===== config.mk =====
export PLATFORM = ihp-sg13g2
export DESIGN_NAME = iir_decim_out
export DESIGN_NICKNAME = d
export VERILOG_FILES = /design/src/rtl/iir_decim_out.sv
export SDC_FILE = /design/constraint.sdc
export NUM_CORES = 1
export LEC_CHECK = 0
export CORE_MARGIN = 24
export CORE_UTILIZATION = 40
export CTS_BUF_LIST = sg13g2_buf_4
export CTS_CLUSTER_SIZE = 7
export DETAILED_ROUTE_END_ITERATION = 10
export DONT_BUFFER_PORTS = 1
export GPL_TIMING_DRIVEN = 0
export PLACE_DENSITY = 0.6
export SYNTH_ARGS = -nofsm -noshare
export SYNTH_HDL_FRONTEND = slang
export SYNTH_SLANG_ARGS = --single-unit

===== constraint.sdc =====
create_clock -name clk -period 3.6 [get_ports clk]
set_clock_uncertainty 0.15 [all_clocks]
set_input_delay 0.36 -clock clk [delete_from_list [all_inputs] [get_ports clk]]
set_output_delay 0.36 -clock clk [all_outputs]
set_load 0.05 [all_outputs]

===== src/rtl/iir_decim_out.sv =====
// sync_fifo: generic first-word-fall-through FIFO. dout shows the head with no read latency.
// The caller must not push when full without a pop in the same cycle, and must not pop when empty.
module sync_fifo #(
  parameter int W     = 16,
  parameter int DEPTH = 8
) (
  input  logic                   clk,
  input  logic                   reset,
  input  logic                   push,
  input  logic                   pop,
  input  logic [W-1:0]           din,
  output logic [W-1:0]           dout,
  output logic [$clog2(DEPTH):0] cnt
);
  localparam int AW = $clog2(DEPTH);

  logic [W-1:0]  mem [DEPTH];
  logic [AW-1:0] wr_ptr;
  logic [AW-1:0] rd_ptr;

  // Storage needs no reset; the occupancy count decides what is visible.
  always_ff @(posedge clk) begin
    if (push) mem[wr_ptr] <= din;
  end

  always_ff @(posedge clk or negedge reset) begin
    if (!reset) begin
      wr_ptr <= '0;
      rd_ptr <= '0;
      cnt    <= '0;
    end else begin
      if (push) wr_ptr <= wr_ptr + 1'b1;
      if (pop)  rd_ptr <= rd_ptr + 1'b1;
      case ({push, pop})
        2'b10:   cnt <= cnt + 1'b1;
        2'b01:   cnt <= cnt - 1'b1;
        default: ;
      endcase
    end
  end

  assign dout = mem[rd_ptr];
endmodule

// iir_decim_out: averages 2^LOG2_DECIM IIR samples, then applies gain, rounding and saturation. The result enters the FWFT FIFO one edge after the last sample of the group.
// A result that finds the FIFO full, with no pop in the same cycle, is dropped and sets the sticky overflow flag.
module iir_decim_out #(
  parameter int DW         = 16,
  parameter int LOG2_DECIM = 2,
  parameter int GAIN_SH    = 0,
  parameter int DEPTH      = 8
) (
  input  logic                   clk,
  input  logic                   reset,
  input  logic [DW-1:0]          x_in,
  input  logic                   x_en,
  input  logic                   flush,
  output logic [DW-1:0]          y_out,
  output logic                   y_valid,
  input  logic                   y_ready,
  output logic [$clog2(DEPTH):0] fifo_cnt,
  output logic                   overflow
);
  localparam int D  = 1 << LOG2_DECIM;
  localparam int AW = DW + LOG2_DECIM + 1;
  localparam int TW = AW + GAIN_SH + 1;
  localparam int PW = (LOG2_DECIM > 0) ? LOG2_DECIM : 1;
  localparam int CW = $clog2(DEPTH) + 1;

  localparam logic [PW-1:0]        PH_LAST = PW'(D - 1);
  localparam logic [CW-1:0]        FULL    = CW'(DEPTH);
  localparam logic signed [TW-1:0] RND     = TW'((1 << LOG2_DECIM) >> 1);
  localparam logic signed [TW-1:0] SAT_MAX = TW'((1 << (DW - 1)) - 1);
  localparam logic signed [TW-1:0] SAT_MIN = ~SAT_MAX;

  logic signed [AW-1:0] acc;
  logic signed [AW-1:0] x_ext;
  logic [PW-1:0]        ph;
  logic                 dump;

  assign x_ext = {{(LOG2_DECIM + 1){x_in[DW-1]}}, x_in};

  always_ff @(posedge clk or negedge reset) begin
    if (!reset) begin
      acc  <= '0;
      ph   <= '0;
      dump <= 1'b0;
    end else if (flush) begin
      acc  <= '0;
      ph   <= '0;
      dump <= 1'b0;
    end else begin
      dump <= 1'b0;
      if (x_en) begin
        acc <= ((ph == '0) ? '0 : acc) + x_ext;
        if (ph == PH_LAST) begin
          ph   <= '0;
          dump <= 1'b1;
        end else begin
          ph <= ph + 1'b1;
        end
      end
    end
  end

  // The dump stage reads acc before it is overwritten by the next group's first sample.
  logic signed [TW-1:0] t_gain;
  logic signed [TW-1:0] t_rnd;
  logic [DW-1:0]        dump_dat;

  always_comb begin
    t_gain = TW'(acc) <<< GAIN_SH;
    t_rnd  = (t_gain + RND) >>> LOG2_DECIM;
    if (t_rnd > SAT_MAX)      dump_dat = SAT_MAX[DW-1:0];
    else if (t_rnd < SAT_MIN) dump_dat = SAT_MIN[DW-1:0];
    else                      dump_dat = t_rnd[DW-1:0];
  end

  logic          push_req;
  logic          push;
  logic          pop;
  logic [DW-1:0] head;

  assign y_valid  = (fifo_cnt != '0);
  assign pop      = y_valid & y_ready;
  assign push_req = dump & ~flush;
  assign push     = push_req & ((fifo_cnt < FULL) | pop);
  assign y_out    = y_valid ? head : '0;

  always_ff @(posedge clk or negedge reset) begin
    if (!reset)                overflow <= 1'b0;
    else if (push_req & ~push) overflow <= 1'b1;
  end

  sync_fifo #(.W(DW), .DEPTH(DEPTH)) u_fifo (
    .clk   (clk),
    .reset (reset),
    .push  (push),
    .pop   (pop),
    .din   (dump_dat),
    .dout  (head),
    .cnt   (fifo_cnt)
  );
endmodule


==> summary.txt, run 1 <==
STA
  • Setup TNS: 0 ps
  • Slew Viols, Final: 0
  • Worst slew pin tran: 563.8 ps
  • Final setup fails: 0
  • Max-slew headroom: 77.52%
  • Fin crit share: 78.44%
  • Setup ws final: 776.2 ps
  • Endpoints failing hold: 0
  • Max-fanout violation count: 1
  • F_max: 0.3541 GHz
  • Unrepaired setup endpoints after global routing: false
  • Final min period: 2824 ps

Setup path
  • CP bufs+invs: 5
  • Max incr delay on CP: 280 ps
  • CP Launch Type: flop
  • CP Cell Sequence: buf_8, buf_1, nand4_1, nor3_2, and4_2, and3_2, nand2_2, nor3_2, a21oi_2, nand2_2, buf_8, buf_16, buf_1, a21oi_2, o21ai_1
  • Req. time, crit path: 3700 ps
  • Critical Path Sink Type: flop
  • Type of the worst setup path: reg -> reg
  • CP max stage cell: nand4_1
  • Worst-path fanout max: 8
  • Data arrival time at the worst-slack endpoint: 2920 ps
  • CP top delay family: simple AND/OR/NAND/NOR gates

Run status
  • Status: finished with violations
  • Violated checks: max-fanout violations

GRT
  • GR Util All Layers: 7.822%
  • Initial antenna violation count: 0
  • Overflow left after global routing: 0
  • First-pass GRT wire length: 58590 um
  • Largest net degree at the start of global routing: 34
  • Number of global-route vias before repair: 8365

Finish
  • Number of diodes: 0
  • Area Overhead vs Synth: 13.11%
  • Ratio of cells with drive above 1 in the final layout: 7.126%
  • NumNets Final: 1327
  • Fin area: 19200 sq um

Clock network
  • CTS sink cnt: 161
  • H-tree Lvls: 5
  • CTS max path bufs: 3
  • Cts repair resizes: 0
  • Worst-path clk slew: 50 ps
  • Worst skew pair latency: 400 ps
  • Root Buffer: buf_4
  • CTS tree: done
  • # Post-CTS Setup Buffers: 0
  • Inserted Clock Buffers: 49

Drt
  • Drt pass-1 iters: 5
  • Wire length per cell: 29.11 um
  • Routed wl Metal4: 1013 um
  • Initial DRC Count: 438
  • WL Metal2: 19440 um
  • Final WL: 38000 um
  • WL Metal3: 17500 um
  • Vias per inst: 6.257
  • DRT antenna net count: 0
  • DRC: 0
  • Routed vias: 8165

Logic synthesis
  • Post-Syn Area: 16970 sq um
  • Cell taking the most area after synthesis: dfrbpq_1
  • Synth top area share: 46.47%
  • Post-Syn Area per Cell: 16.15 sq um
  • #FFs+latches synth: 161
  • Synth area leaders: dfrbpq_1 (46%), mux4_1 (7.2%), a21oi_1 (6.4%)
  • Top-count cell post-synth: dfrbpq_1
  • Post-synthesis instance total: 1051
  • Synth cell types: 38
  • Synth top cells by count: dfrbpq_1 (161), nor2_1 (122), a21oi_1 (120)
  • Sequential area share after synthesis: 46.47%
  • Post-synth top flop: dfrbpq_1
  • Synth warn: 1

Die
  • IO Count: 43
  • Tap cells: 0
  • Die width: 254.0 um
  • Core area: 41250 sq um
  • Die height: 254.0 um
  • DIE AREA: 64510 sq um
  • Rows: 53
  • Starting density of the core: 41.14%

Job
  • Max_cap viols: 0

Placed design
  • Post-DP HPWL: 29010 um
  • RePlAce Congestion: 0.4770
  • Setup slack at placement: 813.2 ps
  • Cell Area, Placed: 18390 sq um
  • Port Buffers: 0

Power and ir drop
  • Leak pwr: 1.449 uW
  • Max IR drop VDD: 8.746 mV
  • Pwr Density: 250.6 nW/um^2
  • Tot Pwr: 4811 uW

Worst hold path
  • Min-Delay Path Class: in -> reg
-- sequential cells by signal, indices dropped and copies added, names as in the netlist --
register,flops
acc,19
dump,1
overflow,1
ph,2
u_fifo.cnt,4
u_fifo.mem,128
u_fifo.rd_ptr,3
u_fifo.wr_ptr,3
-- tightest hold or removal path, cell delays in order --
cell     delay (ps)
xnor2_1          70
a22oi_1          80
nor2_1           40
-- path summary, 6_finish.rpt --
kind	startpoint	slack, ps	to	cells after the start
max	acc[2]$_DFFE_PN0P_	780	u_fifo.mem[6][7]$_DFFE_PP_	15
min	x_in[11]	40	acc[11]$_DFFE_PN0P_	3
max reg2reg	acc[2]$_DFFE_PN0P_	780	u_fifo.mem[6][7]$_DFFE_PP_	15
min reg2reg	u_fifo.mem[6][1]$_DFFE_PP_	140	u_fifo.mem[6][1]$_DFFE_PP_	2
max in group asynchronous	reset	2300	acc[10]$_DFFE_PN0P_	3
min in group asynchronous	reset	550	u_fifo.rd_ptr[2]$_DFFE_PN0P_	2
-- through the flow --
| step | utilization (%) | cells | hold slack, ps |
|---|---|---|---|
| floorplan | - | 1178 | 112.2 |
| finish | 46.53 | 1305 | 39.37 |
| global route | 46.53 | 1305 | 9.930 |
| detailed placement | 44.59 | 1247 | 126.5 |
| global placement | 43.37 | 1178 | 122.4 |
| CTS | 46.44 | 1300 | 20.10 |
-- where the power goes --
| part | internal (uW) | total (uW) | switching, uW |
|---|---|---|---|
| sequential | 2550 | 2600 | 52.4 |
| clock | 498 | 968 | 468 |
| combinational | 612 | 1240 | 630 |
| total | 3660 | 4810 | 1150 |
-- what timing repair did --
item / in CTS / in global routing
endpoints found under the setup margin: 0 / 0
hold buffers: 3 / 0
endpoints found under the hold margin: 35 / 0
-- layer usage --
layer	share of wire [%]	global-route usage, %	up-vias
Metal2	51	18.93	3822
Metal4	2.7	0	3
Metal3	46	12.95	165
Metal1	-	-	4175
Metal5	0.10	0	-
-- final cells by class --
cell class | instances | area [sq um]
Multi-Input combinational cell | 750 | 7969
Clock buffer | 49 | 711.2
Fill cell | 2491 | 22060
Buffer | 107 | 934.4
Tie cell | 128 | 929.0
Timing Repair Buffer | 77 | 586.1
Clock inverter | 1 | 5.443
Sequential cell | 161 | 7887
Inverter | 32 | 174.2
-- layout by cell type, fill, tap and decap left out, drive strengths merged, types with 9 or more instances in the layout --
master	count
a21oi	135
a221oi	12
a22oi	26
and2	18
buf	230
dfrbpq	161
inv	33
mux2	13
mux4	32
nand2	121
nand2b	20
nand3	19
nor2	124
nor2b	13
nor3	17
nor4	9
o21ai	115
tiehi	128
xnor2	23
xor2	13
-- kinds of logic (layout without fill, tap and decap cells) --
kind of cell | Yosys count | after routing | synth area share (%)
compound gates | 295 | 295 | 17.06
xor+xnor | 36 | 36 | 3.079
buf+inv | 139 | 266 | 6.532
flops | 161 | 161 | 46.47
mux | 45 | 45 | 8.574
other cells | 1 | 128 | 0.04276
simple gates | 374 | 374 | 18.24
No activity file was read; power rests on OpenSTA's default activity.
==> run 2: changes to the inputs <==
==> constraint.sdc (replaced) <==
create_clock -name clk -period 2.6 [get_ports clk]
set_clock_uncertainty 0.15 [all_clocks]
set_input_delay 0.26 -clock clk [delete_from_list [all_inputs] [get_ports clk]]
set_output_delay 0.26 -clock clk [all_outputs]
set_load 0.05 [all_outputs]
==> run 2 against run 1 <==
  * The flow still finishes with violations (max-fanout violations)
  * Critical path depth grew 1
  * Via count about the same
  * Register-to-register slack got worse by 620 ps
  * Maximum frequency is 15% higher
  * First-iteration DRC count grew 1.4%
  * Sequential power is 38% higher
  * Largest cell class unchanged
  * Count of clock-buffer cells in the layout is the same
==> summary.txt, run 2 (synthesized netlist as in run 1, its figures left out) <==
Finish
  • Area Overhead vs Synth: 14.96%
  • Max FFs per register: 128 (unchanged)
  • Fin util: 47.29% (+0.76 points)
  • Ratio of cells with drive above 1 in the final layout: 9.084% (+2.0 points)
  • Largest Register: u_fifo.mem
  • Largest regs: u_fifo.mem: 128 flops, acc: 19 flops, u_fifo.cnt: 4 flops
  • Most frequent cells in the layout: dfrbpq_1 (161), buf_1 (157), tiehi (128), nor2_1 (122), nand2_1 (119)
  • NumNets Final: 1343 (+1.2%)
  • Most common cell after layout, fill and taps aside: dfrbpq_1
  • Number of diodes: 0 (unchanged)
  • Filler instances: 2480 (-0.44%)

STA
  • Final setup fails: 0 (unchanged)
  • Max-fanout violation count: 1 (unchanged)
  • Fin crit share: 94.10% (+16 points)
  • Slew Viols, Final: 0 (unchanged)
  • F_max: 0.4087 GHz (+15%)
  • Max-slew headroom: 78.38% (+0.86 points)
  • Final min period: 2447 ps (-377.1 ps)
  • Endpoints failing hold: 0 (unchanged)
  • Setup TNS: 0 ps (unchanged)
  • Worst slew pin tran: 542.1 ps (-21.66 ps)

Setup path
  • Type of the worst setup path: reg -> reg
  • CP bufs+invs: 6 (+1)
  • Capturing point of the worst reg2reg path: u_fifo.mem[1][7]$_DFFE_PP_
  • Max incr delay on CP: 240 ps (-40 ps)
  • CP Cell Sequence: buf_8, buf_2, nand4_1, nor3_2, and4_2, and3_2, nand2_2, nor3_2, a21oi_2, nor2_2, buf_8, buf_8, buf_2, a21oi_2, buf_4, o21ai_1
  • Reg2Reg Launch Point: acc[2]$_DFFE_PN0P_
  • Critical Path Sink Type: flop
  • CP dominant cell by count: buf_8
  • CP Launch Point: acc[2]$_DFFE_PN0P_
  • CP max stage cell: and4_2
  • Req. time, crit path: 2720 ps (-980 ps)
  • Worst setup endpoint: u_fifo.mem[1][7]$_DFFE_PP_
  • Cell count along the critical path: 16 (+1)
  • Worst reg2reg path depth: 16 (+1)
  • CP Launch Type: flop
  • CP top delay family: simple AND/OR/NAND/NOR gates
  • Worst-path fanout max: 8 (unchanged)
  • R2R setup slack: 150 ps (-620 ps)
  • Data arrival time at the worst-slack endpoint: 2570 ps (-350 ps)

Die
  • Die width: 254.0 um (unchanged)
  • IO Count: 43 (unchanged)
  • Die height: 254.0 um (unchanged)
  • Starting density of the core: 41.14% (unchanged)
  • Tap cells: 0 (unchanged)
  • Rows: 53 (unchanged)
  • Core area: 41250 sq um (unchanged)
  • DIE AREA: 64510 sq um (unchanged)

Clock network
  • Worst-path clk slew: 40 ps (about the same)
  • Root Buffer: buf_4
  • CTS max path bufs: 3 (unchanged)
  • Worst skew pair latency: 400 ps (about the same)
  • H-tree Lvls: 5 (unchanged)
  • Inserted Clock Buffers: 49 (unchanged)
  • CTS sink cnt: 161 (unchanged)
  • CTS tree: done

GRT
  • Overflow left after global routing: 0 (unchanged)
  • First-pass GRT wire length: 58820 um (+0.39%)
  • Metal2 usage: 18.98% (+0.047 points)
  • Number of global-route vias before repair: 8409 (+0.53%)
  • Metal3 Usage GRT: 12.98% (+0.032 points)
  • Initial antenna violation count: 0 (unchanged)
  • GR Util All Layers: 7.841% (+0.019 points)
  • Largest net degree at the start of global routing: 34 (unchanged)
  • Metal4 usage: 0% (unchanged)
  • GRT busiest layer: Metal2

Power and ir drop
  • Pwr Density: 344.1 nW/um^2 (+37%)
  • Max IR drop VDD: 3.560 mV (-59%)
  • Leak pwr: 1.436 uW (-0.93%)
  • Tot Pwr: 6714 uW (+40%)

Placed design
  • Port Buffers: 0 (unchanged)
  • RePlAce Congestion: 0.4770 (unchanged)
  • Post-DP HPWL: 29010 um (unchanged)

Drt
  • Routed vias: 8173 (+0.098%)
  • Final WL: 38110 um (+0.31%)
  • Initial DRC Count: 444 (+1.4%)
  • Vias per inst: 6.187 (-1.1%)
  • DRT antenna net count: 0 (unchanged)
  • DRC: 0 (unchanged)
  • Wire length per cell: 28.85 um (-0.91%)
  • Drt pass-1 iters: 5 (unchanged)

Worst hold path
  • Min-Delay Path Class: in -> reg

Run status
  • Status: finished with violations
  • Violated checks: max-fanout violations

Job
  • Max_cap viols: 0 (unchanged)
[run 2: changes by cell type in the layout (fill, tap and decap cells not counted), sizes merged]
| cell | before | now |
|---|---|---|
| buf | 230 | 242 |
| dlygate4sd3 | 3 | 7 |
[run 2: timing repair]
item / in CTS / in global routing
hold buffers: 7 / 0
setup buffers: 2 / 10
endpoints found under the setup margin: 78 / 81
hold endpoints to repair: 42 / 0
resized for setup: 13 / 10
pin swaps: 3 / 8
[run 2: routing by layer]
layer / wire [um] / share of wire (%) / up-vias
Metal5: 0 / 0 / -
Metal3: 17590 / 46 / 159
Metal1: - / - / 4204
Metal2: 19550 / 51 / 3810
Metal4: 976 / 2.6 / 0
[run 2: how the worst min path moves through the flow]
stage	start	cells after the start	end	slack (ps)
2_1_floorplan	u_fifo.mem[1][0]$_DFFE_PP_	2	u_fifo.mem[1][0]$_DFFE_PP_	110
3_3_place_gp	u_fifo.mem[1][13]$_DFFE_PP_	2	u_fifo.mem[1][13]$_DFFE_PP_	120
3_5_place_dp	u_fifo.mem[5][4]$_DFFE_PP_	2	u_fifo.mem[5][4]$_DFFE_PP_	130
4_1_cts	x_in[1]	3	acc[1]$_DFFE_PN0P_	6
5_1_grt	x_in[2]	5	acc[2]$_DFFE_PN0P_	9
6_report	x_in[1]	3	acc[1]$_DFFE_PN0P_	20
[run 2: power breakdown]
part / internal, uW / total (uW) / switching [uW]
Clock: 690 / 1340 / 649
Combinational: 881 / 1770 / 892
Sequential: 3530 / 3600 / 72.6
[run 2: cell type report]
class / instances / area (sq um) / area share [%]
timing repair buffer: 93 / 834.6 / 4.278
clock inverter: 1 / 5.443 / 0.02790
tie: 128 / 929.0 / 4.761
multi-input combinational: 750 / 8034 / 41.18
sequential: 161 / 7887 / 40.43
buffer: 107 / 934.4 / 4.789
inverter: 32 / 174.2 / 0.8928
clock buffer: 49 / 711.2 / 3.646
[run 2: worst register-to-register path: cells and delay by family, from the launching register on]
kind	cells	stage delay, ps
buffers and inverters	6	620
DFF	1	190
AOI/OAI and AO/OA	3	280
and+or+nand+nor	7	1090
[run 2: per-stage QoR]
stage          cell area, sq um  cells  hold slack (ps)  worst slack (ps)
2_1_floorplan             17890   1178            112.2             657.0
3_3_place_gp              17890   1178            122.4             240.5
3_5_place_dp              18390   1247            126.5            -186.8
4_1_cts                   19310   1306            6.387            -53.72
5_1_grt                   19510   1321            8.878            -21.61
6_report                  19510   1321            19.39             153.3
==> run 3: changes to the inputs <==
--- a/config.mk
+++ b/config.mk
@@ -12,7 +12,6 @@
 export DETAILED_ROUTE_END_ITERATION = 10
 export DONT_BUFFER_PORTS = 1
 export GPL_TIMING_DRIVEN = 0
-export PLACE_DENSITY = 0.6
 export SYNTH_ARGS = -nofsm -noshare
 export SYNTH_HDL_FRONTEND = slang
 export SYNTH_SLANG_ARGS = --single-unit
==> run 3 against run 2 <==
  * The flow still finishes with violations (max-fanout violations)
  * Worst hold slack improved by 11 ps
  * Core utilization fell by 0.10 points
  * Global-route usage shrank 0.058 points
  * Combinational power barely moved
  * Critical endpoint is now u_fifo.mem[1][10]$_DFFE_PP_
  * Highest routed layer is now Metal5
==> summary.txt, run 3 (synthesized netlist as in run 1, its figures left out) <==
Setup path
  • R2R setup slack: 170 ps (+20 ps)
  • Max incr delay on CP: 220 ps (-20 ps)
  • Reg2Reg Launch Point: acc[2]$_DFFE_PN0P_
  • CP top delay family: simple AND/OR/NAND/NOR gates
  • Worst-path fanout max: 8 (unchanged)
  • Data arrival time at the worst-slack endpoint: 2520 ps (-50 ps)
  • CP Launch Point: acc[2]$_DFFE_PN0P_
  • CP Cell Sequence: buf_8, buf_2, nand4_1, nor3_2, and4_2, and3_2, nand2_2, nor3_2, a21oi_2, nand2_2, buf_8, buf_16, buf_2, a21oi_2, o21ai_1
  • Worst setup endpoint: u_fifo.mem[1][10]$_DFFE_PP_
  • Critical Path Sink Type: flop
  • CP max stage cell: and4_2
  • Worst reg2reg path depth: 15 (-1)
  • Cell count along the critical path: 15 (-1)
  • Type of the worst setup path: reg -> reg
  • Req. time, crit path: 2690 ps (-30 ps)
  • Capturing point of the worst reg2reg path: u_fifo.mem[1][10]$_DFFE_PP_
  • CP bufs+invs: 5 (-1)
  • CP Launch Type: flop

Finish
  • Filler instances: 2422 (-2.3%)
  • Multi-input gate area: 8050 sq um (+0.20%)
  • Largest regs: u_fifo.mem: 128 flops, acc: 19 flops, u_fifo.cnt: 4 flops
  • Max FFs per register: 128 (unchanged)
  • Number of diodes: 0 (unchanged)
  • Area Overhead vs Synth: 14.71%
  • Fin area: 19470 sq um (-0.21%)
  • Ratio of cells with drive above 1 in the final layout: 9.415% (+0.33 points)
  • Most frequent cells in the layout: dfrbpq_1 (161), buf_1 (151), tiehi (128), nor2_1 (122), nand2_1 (119)
  • Sequential Area: 7887 sq um (unchanged)
  • NumNets Final: 1339 (-0.30%)
  • Most common cell after layout, fill and taps aside: dfrbpq_1
  • Largest Register: u_fifo.mem

Clock network
  • CTS tree: done
  • Inserted Clock Buffers: 49 (unchanged)
  • CTS max path bufs: 3 (unchanged)
  • Root Buffer: buf_4
  • CTS sink cnt: 161 (unchanged)
  • Worst skew pair latency: 400 ps (about the same)
  • H-tree Lvls: 5 (unchanged)
  • Worst-path clk slew: 40 ps (about the same)

Drt
  • Drt pass-1 iters: 5 (unchanged)
  • DR top layer: Metal5
  • Routed vias: 8097 (-0.93%)
  • Final WL: 38190 um (+0.20%)
  • WL Metal2: 19280 um (-1.4%)
  • Vias per inst: 6.148 (-0.63%)
  • WL Metal3: 17550 um (-0.18%)
  • Wire length per cell: 29.00 um (+0.51%)
  • DRC: 0 (unchanged)
  • Routed wl Metal4: 1347 um (+38%)
  • Initial DRC Count: 443 (-0.23%)
  • DRT antenna net count: 0 (unchanged)

Die
  • Die width: 254.0 um (unchanged)
  • Rows: 53 (unchanged)
  • DIE AREA: 64510 sq um (unchanged)
  • Die height: 254.0 um (unchanged)
  • IO Count: 43 (unchanged)
  • Core area: 41250 sq um (unchanged)
  • Tap cells: 0 (unchanged)
  • Starting density of the core: 41.14% (unchanged)

STA
  • Endpoints failing hold: 0 (unchanged)
  • Setup TNS: 0 ps (unchanged)
  • Slew Viols, Final: 0 (unchanged)
  • Final setup fails: 0 (unchanged)
  • Fin crit share: 93.35% (-0.75 points)
  • F_max: 0.4120 GHz (+0.80%)
  • Max-slew headroom: 78.26% (-0.12 points)
  • Worst slew pin tran: 545.2 ps (+3.021 ps)
  • Unrepaired setup endpoints after global routing: false
  • Final min period: 2427 ps (-19.53 ps)
  • Max-fanout violation count: 1 (unchanged)

Job
  • Max_cap viols: 0 (unchanged)

GRT
  • Initial antenna violation count: 0 (unchanged)
  • Overflow left after global routing: 0 (unchanged)
  • GR Util All Layers: 7.784% (-0.058 points)
  • Largest net degree at the start of global routing: 34 (unchanged)
  • Number of global-route vias before repair: 8323 (-1.0%)
  • First-pass GRT wire length: 58220 um (-1.0%)

Run status
  • Status: finished with violations
  • Violated checks: max-fanout violations

Power and ir drop
  • Combinational share of power: 26.3% (about the same)
  • Clock share of power: 19.8% (-0.2 points)
  • Pwr Density: 343.9 nW/um^2 (about the same)
  • Tot Pwr: 6696 uW (-0.27%)
  • Sequential power share: 53.8% (+0.2 points)
  • Switching power: 1606 uW (-0.49%)
  • Internal: 5088 uW (-0.20%)
  • Max IR drop VDD: 6.369 mV (+79%)
  • Leak pwr: 1.450 uW (+1.0%)
  • Sw frac: 23.99% (-0.054 points)

Placed design
  • Cell Area, Placed: 18390 sq um (unchanged)
  • Post-DP HPWL: 29110 um (+0.34%)
  • RePlAce Congestion: 0.4756 (-0.29%)
  • Port Buffers: 0 (unchanged)

Worst hold path
  • Min-Delay Path Class: in -> reg
[run 3: cell count changes in the layout (fill, tap and decap cells not counted)]
cell / before / now
buf_2: 22 / 27
dlygate4sd3_1: 7 / 8
buf_1: 157 / 151
buf_4: 53 / 51
buf_8: 9 / 7
a21oi_2: 27 / 30
a21oi_1: 108 / 105
[run 3: worst min path at each step]
stage,startpoint,end,slack [ps],cells past startpoint
2_1_floorplan,u_fifo.mem[1][0]$_DFFE_PP_,u_fifo.mem[1][0]$_DFFE_PP_,110,2
3_3_place_gp,u_fifo.mem[6][5]$_DFFE_PP_,u_fifo.mem[6][5]$_DFFE_PP_,120,2
3_5_place_dp,u_fifo.mem[6][0]$_DFFE_PP_,u_fifo.mem[6][0]$_DFFE_PP_,130,2
4_1_cts,x_in[1],acc[1]$_DFFE_PN0P_,20,3
5_1_grt,x_in[15],acc[15]$_DFFE_PN0P_,20,4
6_report,x_in[1],acc[1]$_DFFE_PN0P_,30,3
[run 3: power by group through the flow]
stage                     combinational [uW]  sequential [uW]  clock (uW)
after floorplan                         1320             3630           0
after global placement                  1640             3640           0
after detailed placement                1700             3650           0
after CTS                               1750             3610        1330
after global routing                    1890             3610        1450
final                                   1760             3610        1330
[run 3: area by class of cell]
type                       instances  area share (%)
multi-input combinational        750           41.35
sequential                       161           40.51
buffer                           107           4.809
tie                              128           4.772
timing repair buffer              89           3.980
clock buffer                      49           3.653
inverter                          32          0.8947
clock inverter                     1         0.02796
[run 3: per-stage QoR]
step	utilization, %	hold WS [ps]	worst slack, ps	std cells
finish	47.19	30.45	172.9	1317
CTS	46.90	16.70	41.05	1307
global placement	43.37	122.9	278.3	1178
floorplan	-	112.2	657.0	1178
detailed placement	44.59	126.1	-155.1	1247
global route	47.19	24.42	2.631	1317
[run 3: repair_timing]
action | 4_1_cts | 5_1_grt
hold buffers | 7 | 1
resized for setup | 15 | 14
hold endpoints to repair | 42 | 1
setup endpoints to repair | 78 | 83
pin swaps | 4 | 3
setup buffers | 3 | 3
[run 3: layer usage]
layer	up-vias	GRT usage (%)
Metal5	-	0
Metal4	3	0.2742
Metal3	194	12.95
Metal2	3710	18.48
Metal1	4190	-
[run 3: worst min-delay path: cells and delay by family]
kind / cells / cell delay, ps
AOI/OAI and AO/OA: 2 / 170
buffers and inverters: 1 / 90
